**src/rtl/write_stage_buffer_if.sv**
```systemverilog
// write_stage_buffer_if: producer/consumer signals of the write staging buffer
interface write_stage_buffer_if #(
  parameter int WIDTH = 8,
  parameter int PTR_W = 2
);
  logic [WIDTH-1:0] data_in;
  logic             LoadEnable;
  logic             Flush;
  logic [WIDTH-1:0] data_out;
  logic             out_valid;
  logic             out_ready;
  logic             full;
  logic             empty;
  logic [PTR_W:0]   count;
  logic             overflow;
  modport master (
    output data_in, LoadEnable, Flush, out_ready,
    input  data_out, out_valid, full, empty, count, overflow
  );
  modport slave (
    input  data_in, LoadEnable, Flush, out_ready,
    output data_out, out_valid, full, empty, count, overflow
  );
endinterface

```
**src/rtl/write_stage_buffer.sv**
```systemverilog
// write_stage_buffer: DEPTH-entry in-order staging buffer with flush and sticky overflow
module write_stage_buffer #(
  parameter int WIDTH = 8,
  parameter int DEPTH = 4,
  parameter int PTR_W = 2
) (
  input logic                 clk,
  input logic                 Clear,
  write_stage_buffer_if.slave bus
);
  logic [WIDTH-1:0] mem_q [DEPTH];
  logic [WIDTH-1:0] mem_d [DEPTH];
  logic [PTR_W-1:0] wr_ptr_q, wr_ptr_d, rd_ptr_q, rd_ptr_d;
  logic [PTR_W:0]   count_q, count_d;
  logic             overflow_q, overflow_d;
  logic             is_full, is_empty, pop, push;
  always_comb begin
    is_full    = count_q == (PTR_W+1)'(DEPTH);
    is_empty   = count_q == '0;
    pop        = !is_empty & bus.out_ready;
    push       = bus.LoadEnable & (!is_full | pop);
    mem_d      = mem_q;
    wr_ptr_d   = wr_ptr_q;
    rd_ptr_d   = rd_ptr_q;
    count_d    = count_q;
    overflow_d = overflow_q;
    if (bus.Flush) begin
      wr_ptr_d = '0;
      rd_ptr_d = '0;
      count_d  = '0;
    end else begin
      if (push) mem_d[wr_ptr_q] = bus.data_in;
      wr_ptr_d   = push ? wr_ptr_q + 1'b1 : wr_ptr_q;
      rd_ptr_d   = pop ? rd_ptr_q + 1'b1 : rd_ptr_q;
      count_d    = count_q + (PTR_W+1)'(push) - (PTR_W+1)'(pop);
      overflow_d = overflow_q | (bus.LoadEnable & is_full & !pop);
    end
  end
  always_ff @(posedge clk) begin
    if (!Clear) begin
      mem_q      <= '{default: '0};
      wr_ptr_q   <= '0;
      rd_ptr_q   <= '0;
      count_q    <= '0;
      overflow_q <= 1'b0;
    end else begin
      mem_q      <= mem_d;
      wr_ptr_q   <= wr_ptr_d;
      rd_ptr_q   <= rd_ptr_d;
      count_q    <= count_d;
      overflow_q <= overflow_d;
    end
  end
  assign bus.data_out  = mem_q[rd_ptr_q];
  assign bus.out_valid = !is_empty;
  assign bus.full      = is_full;
  assign bus.empty     = is_empty;
  assign bus.count     = count_q;
  assign bus.overflow  = overflow_q;
endmodule

```
**src/flat_wrapper.sv**
```systemverilog
// flat-port wrapper written by rule: the top's interface ports become plain ports
module write_stage_buffer_flat 
#(
  parameter int WIDTH = 8,
  parameter int DEPTH = 4,
  parameter int PTR_W = 2
)
  (clk, Clear, bus_data_in, bus_LoadEnable, bus_Flush, bus_out_ready, bus_data_out, bus_out_valid, bus_full, bus_empty, bus_count, bus_overflow);
  write_stage_buffer_if #(.WIDTH(WIDTH), .PTR_W(PTR_W)) bus_i ();
  input logic clk;
  input logic Clear;
  input wire logic [$bits(bus_i.data_in)-1:0] bus_data_in;
  input wire logic [$bits(bus_i.LoadEnable)-1:0] bus_LoadEnable;
  input wire logic [$bits(bus_i.Flush)-1:0] bus_Flush;
  input wire logic [$bits(bus_i.out_ready)-1:0] bus_out_ready;
  output wire logic [$bits(bus_i.data_out)-1:0] bus_data_out;
  output wire logic [$bits(bus_i.out_valid)-1:0] bus_out_valid;
  output wire logic [$bits(bus_i.full)-1:0] bus_full;
  output wire logic [$bits(bus_i.empty)-1:0] bus_empty;
  output wire logic [$bits(bus_i.count)-1:0] bus_count;
  output wire logic [$bits(bus_i.overflow)-1:0] bus_overflow;
  assign bus_i.data_in = bus_data_in;
  assign bus_i.LoadEnable = bus_LoadEnable;
  assign bus_i.Flush = bus_Flush;
  assign bus_i.out_ready = bus_out_ready;
  assign bus_data_out = bus_i.data_out;
  assign bus_out_valid = bus_i.out_valid;
  assign bus_full = bus_i.full;
  assign bus_empty = bus_i.empty;
  assign bus_count = bus_i.count;
  assign bus_overflow = bus_i.overflow;
  write_stage_buffer #(.WIDTH(WIDTH), .DEPTH(DEPTH), .PTR_W(PTR_W)) u_core (.clk(clk), .Clear(Clear), .bus(bus_i));
endmodule
```
**config.mk**
```make
export PLATFORM = ihp-sg13g2
export DESIGN_NAME = write_stage_buffer_flat
export DESIGN_NICKNAME = d
export VERILOG_FILES = /design/src/rtl/write_stage_buffer_if.sv /design/src/rtl/write_stage_buffer.sv /design/src/flat_wrapper.sv
export SDC_FILE = /design/constraint.sdc
export NUM_CORES = 1
export LEC_CHECK = 0
export BUFFER_PORTS_ARGS = -buffer_cell sg13g2_buf_4
export CAP_MARGIN = 20
export CORE_ASPECT_RATIO = 0.6
export CORE_MARGIN = 18
export CORE_UTILIZATION = 50
export DETAILED_ROUTE_END_ITERATION = 10
export PLACE_DENSITY = 0.84
export SLEW_MARGIN = 5
export SYNTH_ARGS = -nofsm -noshare
export SYNTH_HDL_FRONTEND = slang
export SYNTH_SLANG_ARGS = --single-unit
```
**constraint.sdc**
```tcl
create_clock -name clk -period 1.02 [get_ports clk]
set_clock_uncertainty 0.15 [all_clocks]
set_input_delay 0.204 -clock clk [delete_from_list [all_inputs] [get_ports clk]]
set_output_delay 0.204 -clock clk [all_outputs]
set_load 0.01 [all_outputs]
```
**ihp-sg13g2_excerpts/config.mk**
```make
# Some lines of ihp-sg13g2/config.mk
# The design's config.mk overrides what is set with ?=.
export DONT_USE_CELLS += \
sg13g2_lgcp_1 \
sg13g2_sighold \
sg13g2_slgcp_1 \
sg13g2_dfrbp_2
export IO_PLACER_V ?= Metal2
export IO_PLACER_H ?= Metal3
export MIN_ROUTING_LAYER    ?= Metal2
export MAX_ROUTING_LAYER    ?= Metal5
```
**ihp-sg13g2_excerpts/tech.lef**
```lef
# Some lines of ihp-sg13g2/lef/sg13g2_tech.lef
LAYER Metal1
  TYPE ROUTING ;
  DIRECTION HORIZONTAL ;
  PITCH 0.42 ;
  WIDTH 0.16 ;
END Metal1
LAYER Metal2
  TYPE ROUTING ;
  DIRECTION VERTICAL ;
  PITCH 0.48 ;
  WIDTH 0.20 ;
END Metal2
LAYER Metal3
  TYPE ROUTING ;
  DIRECTION HORIZONTAL ;
  PITCH 0.42 ;
  WIDTH 0.20 ;
END Metal3
LAYER Metal4
  TYPE ROUTING ;
  DIRECTION VERTICAL ;
  PITCH 0.48 ;
  WIDTH 0.20 ;
END Metal4
LAYER Metal5
  TYPE ROUTING ;
  DIRECTION HORIZONTAL ;
  PITCH 0.42 ;
  WIDTH 0.20 ;
END Metal5
# Some lines of ihp-sg13g2/lef/sg13g2_stdcell.lef
SITE CoreSite
  CLASS CORE ;
  SIZE 0.48 BY 3.78 ;
END CoreSite
```
**ihp-sg13g2_excerpts/setRC.tcl**
```tcl
# Some lines of ihp-sg13g2/setRC.tcl
# Resistance in kohm and capacitance in pF, per um of wire. Final timing uses extracted values instead.
set_layer_rc -layer Metal2 -resistance 2.53519E-03 -capacitance 1.69121E-04
set_layer_rc -layer Metal3 -resistance 1.54329E-03 -capacitance 1.82832E-04
set_layer_rc -layer Metal4 -resistance 6.31424E-04 -capacitance 1.66454E-04
set_layer_rc -layer Metal5 -resistance 6.84051E-04 -capacitance 8.57431E-05
set_wire_rc -signal -resistance 2.07259E-03 -capacitance 1.73072E-04
set_wire_rc -clock -resistance 2.48603E-03 -capacitance 1.44812E-04
```
**ihp-sg13g2_excerpts/cells.lib**
```liberty
/* Excerpt of the cell library that the flow read, with its values unchanged. Cells: for some kinds
   of gate, the type with the most total area after synthesis (run 1). Some cells of the worst setup
   path after synthesis (run 1) are included. Delay tables are given for some arcs of that path, cut
   to the rows and columns near its slews and loads. Where several tables fit an arc's edges, the
   slowest sets its delay; tables that set no delay on this path are left out. Other cells,
   attributes and tables are omitted. */
/* ihp-sg13g2/lib/sg13g2_stdcell_typ_1p20V_25C.lib */
library (sg13g2_stdcell_typ_1p20V_25C) {
  delay_model : table_lookup;
  capacitive_load_unit (1,pf);
  leakage_power_unit : "1pW";
  time_unit : "1ns";
  voltage_unit : "1V";
  nom_temperature : 25;
  nom_voltage : 1.2;
  operating_conditions (sg13g2_stdcell_typ_1p20V_25C) {
    process : 1;
    temperature : 25;
    voltage : 1.2;
  }
  lu_table_template (TIMING_DELAY_7x7ds1) {
    variable_1 : input_net_transition;
    variable_2 : total_output_net_capacitance;
  }
  cell (sg13g2_a21oi_2) {
    area : 14.5152;
    pin (Y) {
      direction : "output";
      function : "!((A1*A2)+B1)";
      timing () {
        related_pin : "A2";
        timing_sense : negative_unate;
        timing_type : combinational;
        cell_fall (TIMING_DELAY_7x7ds1) {
          index_1 ("0.0186, 0.0966");
          index_2 ("0.001, 0.0468, 0.078");
          values ( \
            "0.0407251, 0.137925, 0.202065", \
            "0.0687005, 0.175312, 0.239961" \
          );
        }
      }
    }
    pin (A1) {
      direction : "input";
      capacitance : 0.00581304;
    }
    pin (A2) {
      direction : "input";
      capacitance : 0.00608028;
    }
    pin (B1) {
      direction : "input";
      capacitance : 0.00564011;
    }
  }
  cell (sg13g2_and2_1) {
    area : 9.072;
    cell_leakage_power : 137.61;
    pin (X) {
      direction : "output";
      function : "(A*B)";
    }
    pin (A) {
      direction : "input";
      capacitance : 0.00254256;
    }
    pin (B) {
      direction : "input";
      capacitance : 0.00253612;
    }
  }
  cell (sg13g2_buf_4) {
    area : 14.5152;
    cell_leakage_power : 337.354;
    pin (X) {
      direction : "output";
      function : "A";
      timing () {
        related_pin : "A";
        timing_sense : positive_unate;
        timing_type : combinational;
        cell_rise (TIMING_DELAY_7x7ds1) {
          index_1 ("0.0186, 0.0966");
          index_2 ("0.001, 0.0936");
          values ( \
            "0.0708627, 0.146472", \
            "0.112562, 0.189354" \
          );
        }
      }
    }
    pin (A) {
      direction : "input";
      capacitance : 0.00370215;
    }
  }
  cell (sg13g2_dfrbpq_1) {
    area : 48.9888;
    cell_leakage_power : 510.516;
    pin (Q) {
      direction : "output";
      function : "IQ";
      timing () {
        related_pin : "CLK";
        timing_sense : non_unate;
        timing_type : rising_edge;
        cell_rise (TIMING_DELAY_7x7ds1) {
          index_1 ("0.0186, 0.0966");
          index_2 ("0.001, 0.0234, 0.039");
          values ( \
            "0.156312, 0.221556, 0.264872", \
            "0.193883, 0.259702, 0.303134" \
          );
        }
      }
    }
    pin (CLK) {
      direction : "input";
      capacitance : 0.00276968;
    }
    pin (D) {
      direction : "input";
      capacitance : 0.00141962;
    }
    pin (RESET_B) {
      direction : "input";
      capacitance : 0.00508666;
    }
    ff (IQ,IQN) {
      clear : "RESET_B'";
      clocked_on : "CLK";
      next_state : "D";
    }
  }
  cell (sg13g2_mux2_1) {
    area : 18.144;
    cell_leakage_power : 246.339;
    pin (X) {
      direction : "output";
      function : "(!S*A0)+(S*A1)";
      timing () {
        related_pin : "S";
        timing_sense : negative_unate;
        timing_type : combinational;
        when : "(A0 * !A1)";
        cell_fall (TIMING_DELAY_7x7ds1) {
          index_1 ("0.0186, 0.0966, 0.174");
          index_2 ("0.001, 0.0234");
          values ( \
            "0.138607, 0.204684", \
            "0.171992, 0.237997", \
            "0.193266, 0.259153" \
          );
        }
      }
    }
    pin (A0) {
      direction : "input";
      capacitance : 0.00278055;
    }
    pin (A1) {
      direction : "input";
      capacitance : 0.00288461;
    }
    pin (S) {
      direction : "input";
      capacitance : 0.00505031;
    }
  }
  cell (sg13g2_nand3b_1) {
    area : 12.7008;
    cell_leakage_power : 134.524;
    pin (Y) {
      direction : "output";
      function : "!(!A_N*B*C)";
      timing () {
        related_pin : "C";
        timing_sense : negative_unate;
        timing_type : combinational;
        cell_rise (TIMING_DELAY_7x7ds1) {
          index_1 ("0.0186, 0.0966, 0.174");
          index_2 ("0.001, 0.0234");
          values ( \
            "0.0315096, 0.0961214", \
            "0.0621269, 0.139847", \
            "0.0798479, 0.175476" \
          );
        }
      }
    }
    pin (A_N) {
      direction : "input";
      capacitance : 0.00222256;
    }
    pin (B) {
      direction : "input";
      capacitance : 0.00297309;
    }
    pin (C) {
      direction : "input";
      capacitance : 0.00298984;
    }
  }
  cell (sg13g2_nor2b_2) {
    area : 12.7008;
    pin (Y) {
      direction : "output";
      function : "!(A+!B_N)";
      timing () {
        related_pin : "B_N";
        timing_sense : positive_unate;
        timing_type : combinational;
        cell_rise (TIMING_DELAY_7x7ds1) {
          index_1 ("0.0186, 0.0966, 0.174");
          index_2 ("0.001, 0.0468, 0.078");
          values ( \
            "0.0785573, 0.213982, 0.30378", \
            "0.116584, 0.252127, 0.34221", \
            "0.14183, 0.278166, 0.368214" \
          );
        }
      }
    }
    pin (A) {
      direction : "input";
      capacitance : 0.00567165;
    }
    pin (B_N) {
      direction : "input";
      capacitance : 0.00268047;
    }
  }
}
```
# Cells and area after synthesis (run 1), for the excerpt's cell types
[synth_cells_by_type]
columns = ["cell_type", "count", "total_area_um2"]
rows = [
  ["dfrbpq_1", 40, 1959.6],
  ["mux2_1", 32, 580.6],
  ["and2_1", 41, 372.0],
  ["buf_4", 5, 72.6],
  ["nand3b_1", 5, 63.5],
  ["a21oi_2", 1, 14.5],
  ["nor2b_2", 1, 12.7],
  ["types not in the excerpt (22)", 60, 787.4],
  ["all cells", 185, 3862.9],
]

# Slew, load and delay along the worst setup path after synthesis (run 1)
# No wires, ideal clock.
[synth_path_start]
path_type = "flip-flop to flip-flop"
launch_clock_arrival_ns = 0.0000
[synth_path_arcs]
columns = ["cell_type", "pins", "edges", "in_slew_ns", "load_pF", "arc_delay_ns"]
rows = [
  ["dfrbpq_1", "CLK->Q", "rise->rise", 0.0000, 0.0362, 0.2480],
  ["nor2b_2", "B_N->Y", "rise->rise", 0.1544, 0.0155, 0.1785],
  ["a21oi_2", "A2->Y", "rise->fall", 0.0834, 0.0114, 0.0879],
  ["nand3b_1", "C->Y", "fall->rise", 0.0650, 0.0039, 0.0589],
  ["buf_4", "A->X", "rise->rise", 0.0455, 0.0408, 0.1179],
  ["mux2_1", "S->X", "rise->fall", 0.0576, 0.0014, 0.1566],
]
[synth_path_end]
arrival_ns = 0.8479
required_time_ns = 0.7482
setup_slack_ns = -0.0996

==> results.rst, run 1 <==
.. list-table::
   :header-rows: 1

   * - Metric
     - Value
   * - Initial core utilization
     - 0.533
   * - Final cell utilization of the core
     - 0.696
   * - Multi-input gate area in the final layout
     - 0.00174 mm2
   * - Register area share after synthesis
     - 0.507
   * - GPL Wtd Cong
     - 0.467
   * - Layout Nets
     - 300
   * - Total routing usage reported by global routing
     - 0.0645
   * - Sum of overflow across all layers after global routing
     - 0
   * - Transition at the pin with the smallest max-transition slack
     - about 150 ps
   * - Top FF cell, synth
     - dfrbpq_1
   * - DRC marker count from the first detailed-route iteration
     - 72
   * - First-pass GRT wire length
     - 10,900 um
   * - Worst VDD drop
     - 5110 uV
   * - Class of the tightest hold or removal check
     - input port to register
   * - Die Footprint
     - around 0.016 mm2
   * - Arrival time at the worst endpoint
     - 860 ps
   * - Sort of element at the start of the critical path
     - register
   * - Number of setup violations in the final report
     - 44
   * - Mean instance size in the synthesized netlist
     - about 21 um2
   * - Fraction of the cycle the final worst path needs
     - 1.19
   * - Final antenna-violating net count
     - 0
   * - Clock transition time at the flip-flop clock pins of the worst setup and hold paths
     - ~40 ps
   * - Largest net degree at the start of global routing
     - 9
   * - Metal4 wire len
     - around 110 um
   * - Port buffer count
     - 27
   * - Count of final max-slew check failures
     - 0
   * - Leakage dissipation
     - 0.171 uW
   * - Max layer used
     - Metal5
   * - ANT cells
     - 0
   * - Total Routed Length
     - 6770 um
   * - Via count of the first global-routing pass
     - between 1,500 and 2,000
   * - Gate count of the mapped netlist
     - 185
   * - Clock insertion delay at the later pin of the skew report
     - 230 ps
   * - Outcome
     - finished, violations left
   * - Max Fanout on Critical Path
     - 6
   * - Average routed wire per standard cell
     - about 23 um
   * - Post-DP HPWL
     - 5160 um
   * - Biggest area contributors in the synthesized netlist
     - dfrbpq_1 (51%), mux2_1 (15%), and2_1 (9.6%)
   * - Root Buffer Master
     - buf_4
   * - Max Freq
     - 821 MHz
   * - Buffer levels on the longest clock path
     - 2
   * - Area share of the largest cell type after synthesis
     - 0.507
   * - Failing checks
     - negative setup slack
   * - Number of maximum-capacitance constraint violations
     - 0
   * - Kind of end point of the critical path
     - output port
   * - Total iterations of the first detailed-routing run
     - 4
   * - Register-to-register setup slack
     - -70 ps
   * - Number of max-fanout violations in the final report
     - 0
   * - DRC violation count after routing
     - 0
   * - Die boundary height
     - 104 um
   * - Placeable core area
     - 0.00725 mm2
   * - Cell accounting for the most synthesized area
     - dfrbpq_1
   * - Via density
     - approximately 5.2
   * - Clock tree from TritonCTS
     - built
   * - Post-synthesis register bit count
     - 40
   * - Metal3 routed WL
     - 2990 um
   * - Fraction of layout instances using a drive strength above 1
     - 0.216
   * - Number of ports placed on the die boundary
     - 28
   * - Power Density
     - 627 mW/mm2
   * - Placement Rows
     - 17
   * - Hold violation total from the final report
     - 0
   * - Layout area overhead
     - 30.7%
   * - Die Span X
     - between 100 and 150 um
   * - Number of clock sinks
     - 40
   * - Top post-synthesis cells by count
     - and2_1 (41), dfrbpq_1 (40), mux2_1 (32), mux4_1 (8)
   * - Number of warnings printed during yosys synthesis
     - 1
   * - Synthesized cell area
     - about 0.0039 mm2
   * - Unrepaired setup endpoints after global routing
     - yes
   * - Worst relative slew slack
     - 0.939
   * - Overall Power
     - 3160 uW
   * - Number of H-tree levels
     - 3
   * - Filler cell count in the final layout
     - around 340
   * - Startpoint-to-endpoint class of the critical path
     - register to output port
   * - Flip-flop and latch area
     - around 0.0020 mm2
   * - Post-route minimum period
     - 1220 ps
   * - Min setup slack post-route
     - -198 ps
   * - Number of different library cells in the post-synthesis netlist
     - 29
   * - CTS buffer count
     - 9
   * - Most frequent cell after synthesis
     - and2_1
   * - Crit path required time
     - about 670 ps
   * - Total routed wire length on the Metal2 layer
     - 3650 um
   * - Antenna violations before repair
     - 0
   * - Tap Cells
     - 0
   * - Vias
     - roughly 1,500
==> final cells by class <==
cell class,instances,share of cell area
timing repair buffer,64,0.166
clock buffer,16,0.0359
multi-input combinational,126,0.344
inverter,6,0.00683
tie,40,0.0575
sequential,40,0.389
==> logic make-up (layout without fill, tap and decap cells) <==
group | Yosys count | count (layout) | share of synthesized area
simple gates | 72 | 72 | 0.174
buf+inv | 18 | 86 | 0.0456
xor+xnor | 5 | 5 | 0.0188
mux | 40 | 40 | 0.229
flops | 40 | 40 | 0.507
compound gates | 9 | 9 | 0.0235
other cells | 1 | 40 | 0.00188
==> per-stage QoR <==
step	instances	TNS (ps)	instance area [um2]	worst slack, ps	hold WS, ps
6_report	292	-3520	5050	-198	118
5_1_grt	292	-6070	5050	-257	105
4_1_cts	292	-2770	5010	-212	110
3_5_place_dp	272	-3450	4730	-138	134
3_3_place_gp	272	-1920	4730	-65.5	129
2_1_floorplan	224	-890	4150	-28.0	140
==> cell usage in the layout (no fill, tap or decap), drive strengths merged <==
| master | n |
|---|---|
| nor4 | 1 |
| a21o | 1 |
| nor2 | 7 |
| nor3 | 1 |
| or3 | 1 |
| inv | 6 |
| and2 | 41 |
| nand3 | 5 |
| mux4 | 8 |
| nand3b | 5 |
| nand2b | 3 |
| tiehi | 40 |
| nand4 | 1 |
| buf | 80 |
| o21ai | 1 |
| dfrbpq | 40 |
| nand2 | 4 |
| xnor2 | 2 |
| mux2 | 32 |
| a21oi | 7 |
| nor2b | 3 |
| xor2 | 3 |
==> final timing paths <==
check,startpoint,to,cells after the start
worst max-delay path,u_core.rd_ptr_q[0]$_SDFFE_PP0P_,bus_data_out[6],3
worst min-delay path,Clear,u_core.mem_q[17]$_SDFFE_PN0P_,3
worst max register to register,u_core.bus.count[0]$_SDFF_PP0_,u_core.mem_q[31]$_SDFFE_PN0P_,5
worst min register to register,u_core.bus.overflow$_SDFFE_PN0N_,u_core.bus.overflow$_SDFFE_PN0N_,2
==> sequential cells by signal (all words and copies together), names as in the netlist <==
signal,flops
u_core.bus.count,3
u_core.rd_ptr_q,2
u_core.mem_q,32
u_core.bus.overflow,1
u_core.wr_ptr_q,2
==> power breakdown <==
group | internal [uW] | total, uW | switching [uW]
Combinational | 130 | 234 | 104
Clock | 400 | 770 | 370
Sequential | 2150 | 2160 | 11.4
==> metal layers <==
| layer | up-vias | GRT usage |
|---|---|---|
| Metal3 | 18 | 0.112 |
| Metal5 | - | 0 |
| Metal4 | 2 | 0.00149 |
| Metal2 | 654 | 0.148 |
| Metal1 | 843 | - |
==> critical path: stages (launching register included) <==
cell and delay (ps):
dfrbpq_2 220, buf_8 100, mux4_1 230, buf_4 90
==> repair_timing <==
item / 4_1_cts / 5_1_grt
endpoints found under the setup margin: 46 / 52
pin swaps: 2 / 3
gates resized for setup: 12 / 5
setup buffers: 4 / 0
endpoints found under the hold margin: 0 / 0
hold buffers: 0 / 0
Note: power is estimated with default switching activity, not from simulation.
==> inputs of run 2 (changes only) <==
--- a/config.mk
+++ b/config.mk
@@ -8,7 +8,6 @@
 export BUFFER_PORTS_ARGS = -buffer_cell sg13g2_buf_4
 export CAP_MARGIN = 20
 export CORE_ASPECT_RATIO = 0.6
-export CORE_MARGIN = 18
 export CORE_UTILIZATION = 50
 export DETAILED_ROUTE_END_ITERATION = 10
 export PLACE_DENSITY = 0.84
==> run 2 against run 1 <==
  * The run still ends with negative setup slack unresolved
  * Combinational power increased by 16%
  * Final cell count increased by 3.1%
  * Non-clock buffer count increased by 9
  * Sequential cell count unchanged
  * Routed wire length increased by 24%
  * Global-route usage increased by 0.78 points
  * Critical path type is now register to register
==> results.rst, run 2 (synthesis gave the netlist of run 1 again) <==
.. list-table::
   :header-rows: 1

   * - Metric
     - Value
   * - Total routed wire length on the Metal2 layer
     - 4700 um
   * - Number of H-tree levels
     - 3
   * - Metal3 routed WL
     - 3300 um
   * - Delay of the slowest cell on the worst path
     - ~200 ps
   * - Outcome
     - finished, violations left
   * - Filler cell count in the final layout
     - 296
   * - Quantity of hold-fixing buffers added after cts
     - 0
   * - Worst Path Buf+Inv
     - 2
   * - Critical path cell sequence
     - buf_8 > nor2b_2 > a21oi_2 > nand3_1 > buf_4 > mux2_1
   * - ANT cells
     - 0
   * - Post-route minimum period
     - 1220 ps
   * - Number of max-fanout violations in the final report
     - 0
   * - Via density
     - 5.59
   * - Metal4 wire len
     - 396 um
   * - Fraction of the cycle the final worst path needs
     - 1.20
   * - Vias
     - 1,682
   * - Cell type of the slowest stage on the worst timing path
     - dfrbpq_2
   * - CTS buffer count
     - 9
   * - DRC violation count after routing
     - 0
   * - Root Buffer Master
     - buf_4
   * - Number of maximum-capacitance constraint violations
     - 0
   * - Total routing usage reported by global routing
     - 0.0723
   * - Number of clock sinks
     - 40
   * - Non-filler cells, final
     - roughly 300
   * - Launch instance of the worst min-delay path
     - bus_Flush
   * - Placed cells
     - 269
   * - Max Freq
     - 820 MHz
   * - First-pass GRT wire length
     - 11,900 um
   * - Placeable core area
     - 0.00725 mm2
   * - Hold violation total from the final report
     - 0
   * - Startpoint of the lowest-slack register-to-register path
     - u_core.bus.count[2]$_SDFF_PP0_
   * - Sort of element at the start of the critical path
     - register
   * - Count of final max-slew check failures
     - 0
   * - Post-DP HPWL
     - 5330 um
   * - Clock tree from TritonCTS
     - built
   * - Layout area overhead
     - 39.5%
   * - Die boundary height
     - 103 um
   * - Number of ports placed on the die boundary
     - 28
   * - Capture instance of the worst register-to-register path
     - u_core.mem_q[20]$_SDFFE_PN0P_
   * - Leakage dissipation
     - 0.165 uW
   * - Via count of the first global-routing pass
     - 1,727
   * - Cells on worst reg2reg path
     - 6
   * - Startpoint-to-endpoint class of the critical path
     - register to register
   * - Die Span X
     - 148 um
   * - Die Footprint
     - 0.0153 mm2
   * - Setup TNS
     - -8150 ps
   * - Placement Rows
     - 17
   * - Hold worst-path end
     - u_core.bus.overflow$_SDFFE_PN0N_
   * - DRC marker count from the first detailed-route iteration
     - 126
   * - Number of flip-flops in the largest register
     - 32
   * - GPL Wtd Cong
     - between 0.4 and 0.5
   * - Register-to-register setup slack
     - -200 ps
   * - Unrepaired setup endpoints after global routing
     - yes
   * - Kind of cell adding the most delay to the critical path
     - simple AND/OR/NAND/NOR gates
   * - Transition at the pin with the smallest max-transition slack
     - 163 ps
   * - Biggest register
     - u_core.mem_q
   * - Clock transition time at the flip-flop clock pins of the worst setup and hold paths
     - approximately 40 ps
   * - Power Density
     - between 500 and 600 mW/mm2
   * - Fraction of layout instances using a drive strength above 1
     - 0.276
   * - Port buffer count
     - 27
   * - Layout Nets
     - just over 300
   * - Largest net degree at the start of global routing
     - 9
   * - Max Fanout on Critical Path
     - 5
   * - Initial core utilization
     - 0.533
   * - Failing checks
     - negative setup slack
   * - Min setup slack post-route
     - -199 ps
   * - Buffer levels on the longest clock path
     - 2
   * - Number of stages on the worst hold path
     - 4
   * - Arrival time at the worst endpoint
     - 1180 ps
   * - Tap Cells
     - 0
   * - Clock insertion delay at the later pin of the skew report
     - 230 ps
   * - Kind of end point of the critical path
     - register
   * - Final antenna-violating net count
     - 0
   * - Crit path required time
     - 980 ps
   * - Class of the tightest hold or removal check
     - input port to register
   * - Average routed wire per standard cell
     - 27.9 um
   * - Total iterations of the first detailed-routing run
     - 5
   * - Most frequent cells in the layout
     - and2_1 (40), tiehi (40), buf_4 (36), dfrbpq_1 (36), mux2_1 (32)
   * - Worst relative slew slack
     - 0.935
   * - Total Routed Length
     - 8400 um
   * - Antenna violations before repair
     - 0
   * - Worst VDD drop
     - 7920 uV
   * - Number of setup violations in the final report
     - 52
   * - Sum of overflow across all layers after global routing
     - 0
run 2: stage by stage:
step | power, uW | area, um2 | hold slack (ps) | util | setup slack (ps)
finish | 3200 | 5390 | 89.3 | 0.743 | -199
floorplan | 2310 | 4150 | 140 | - | -28.0
CTS | 3180 | 5150 | 57.6 | 0.710 | -220
global route | 3300 | 5390 | 73.4 | 0.743 | -289
global placement | 2410 | 4760 | 129 | 0.657 | -84.5
detailed placement | 2410 | 4760 | 143 | 0.657 | -114
run 2: area by class of cell:
class / instances / area, um2 / share of cell area
inverters: 6 / 34.5 / 0.00640
repair buffers: 73 / 1150 / 0.213
clock buffers: 16 / 181 / 0.0337
tie cells: 40 / 290 / 0.0539
multi-input cells: 126 / 1770 / 0.328
flip-flops and latches: 40 / 1970 / 0.365
run 2: what timing repair did:
action	in CTS	in global routing
setup endpoints to repair	46	53
setup buffers	12	7
gates resized for setup	22	29
pin swaps	4	10
run 2: power by group:
| group | total, uW | switching (uW) | internal [uW] |
|---|---|---|---|
| logic | 271 | 119 | 151 |
| clock network | 769 | 369 | 400 |
| registers | 2160 | 11.4 | 2150 |
run 2: per-layer routing:
| layer | part of all wire | track usage |
|---|---|---|
| Metal2 | 0.56 | 0.195 |
| Metal3 | 0.39 | 0.104 |
| Metal4 | 0.047 | 0.000901 |
| Metal5 | 0 | 0 |
run 2: worst reg2reg max path, delay by kind of cell, from the launching register on:
family	cells	stage delay (ps)
muxes	1	130
AOI/OAI and AO/OA	1	120
DFF	1	200
and+or+nand+nor	2	270
buffers and inverters	2	230
run 2: how the worst max path moves through the flow:
stage | startpoint | end | slack, ps | depth (start not counted)
3_3_place_gp | bus_Flush | u_core.mem_q[28]$_SDFFE_PN0P_ | -80 | 6
3_5_place_dp | bus_Flush | u_core.mem_q[10]$_SDFFE_PN0P_ | -110 | 6
4_1_cts | u_core.rd_ptr_q[0]$_SDFFE_PP0P_ | bus_data_out[0] | -220 | 3
2_1_floorplan | u_core.bus.count[2]$_SDFF_PP0_ | u_core.mem_q[10]$_SDFFE_PN0P_ | -30 | 5
5_1_grt | u_core.bus.count[2]$_SDFF_PP0_ | u_core.mem_q[10]$_SDFFE_PN0P_ | -290 | 6
6_report | u_core.bus.count[2]$_SDFF_PP0_ | u_core.mem_q[20]$_SDFFE_PN0P_ | -200 | 6
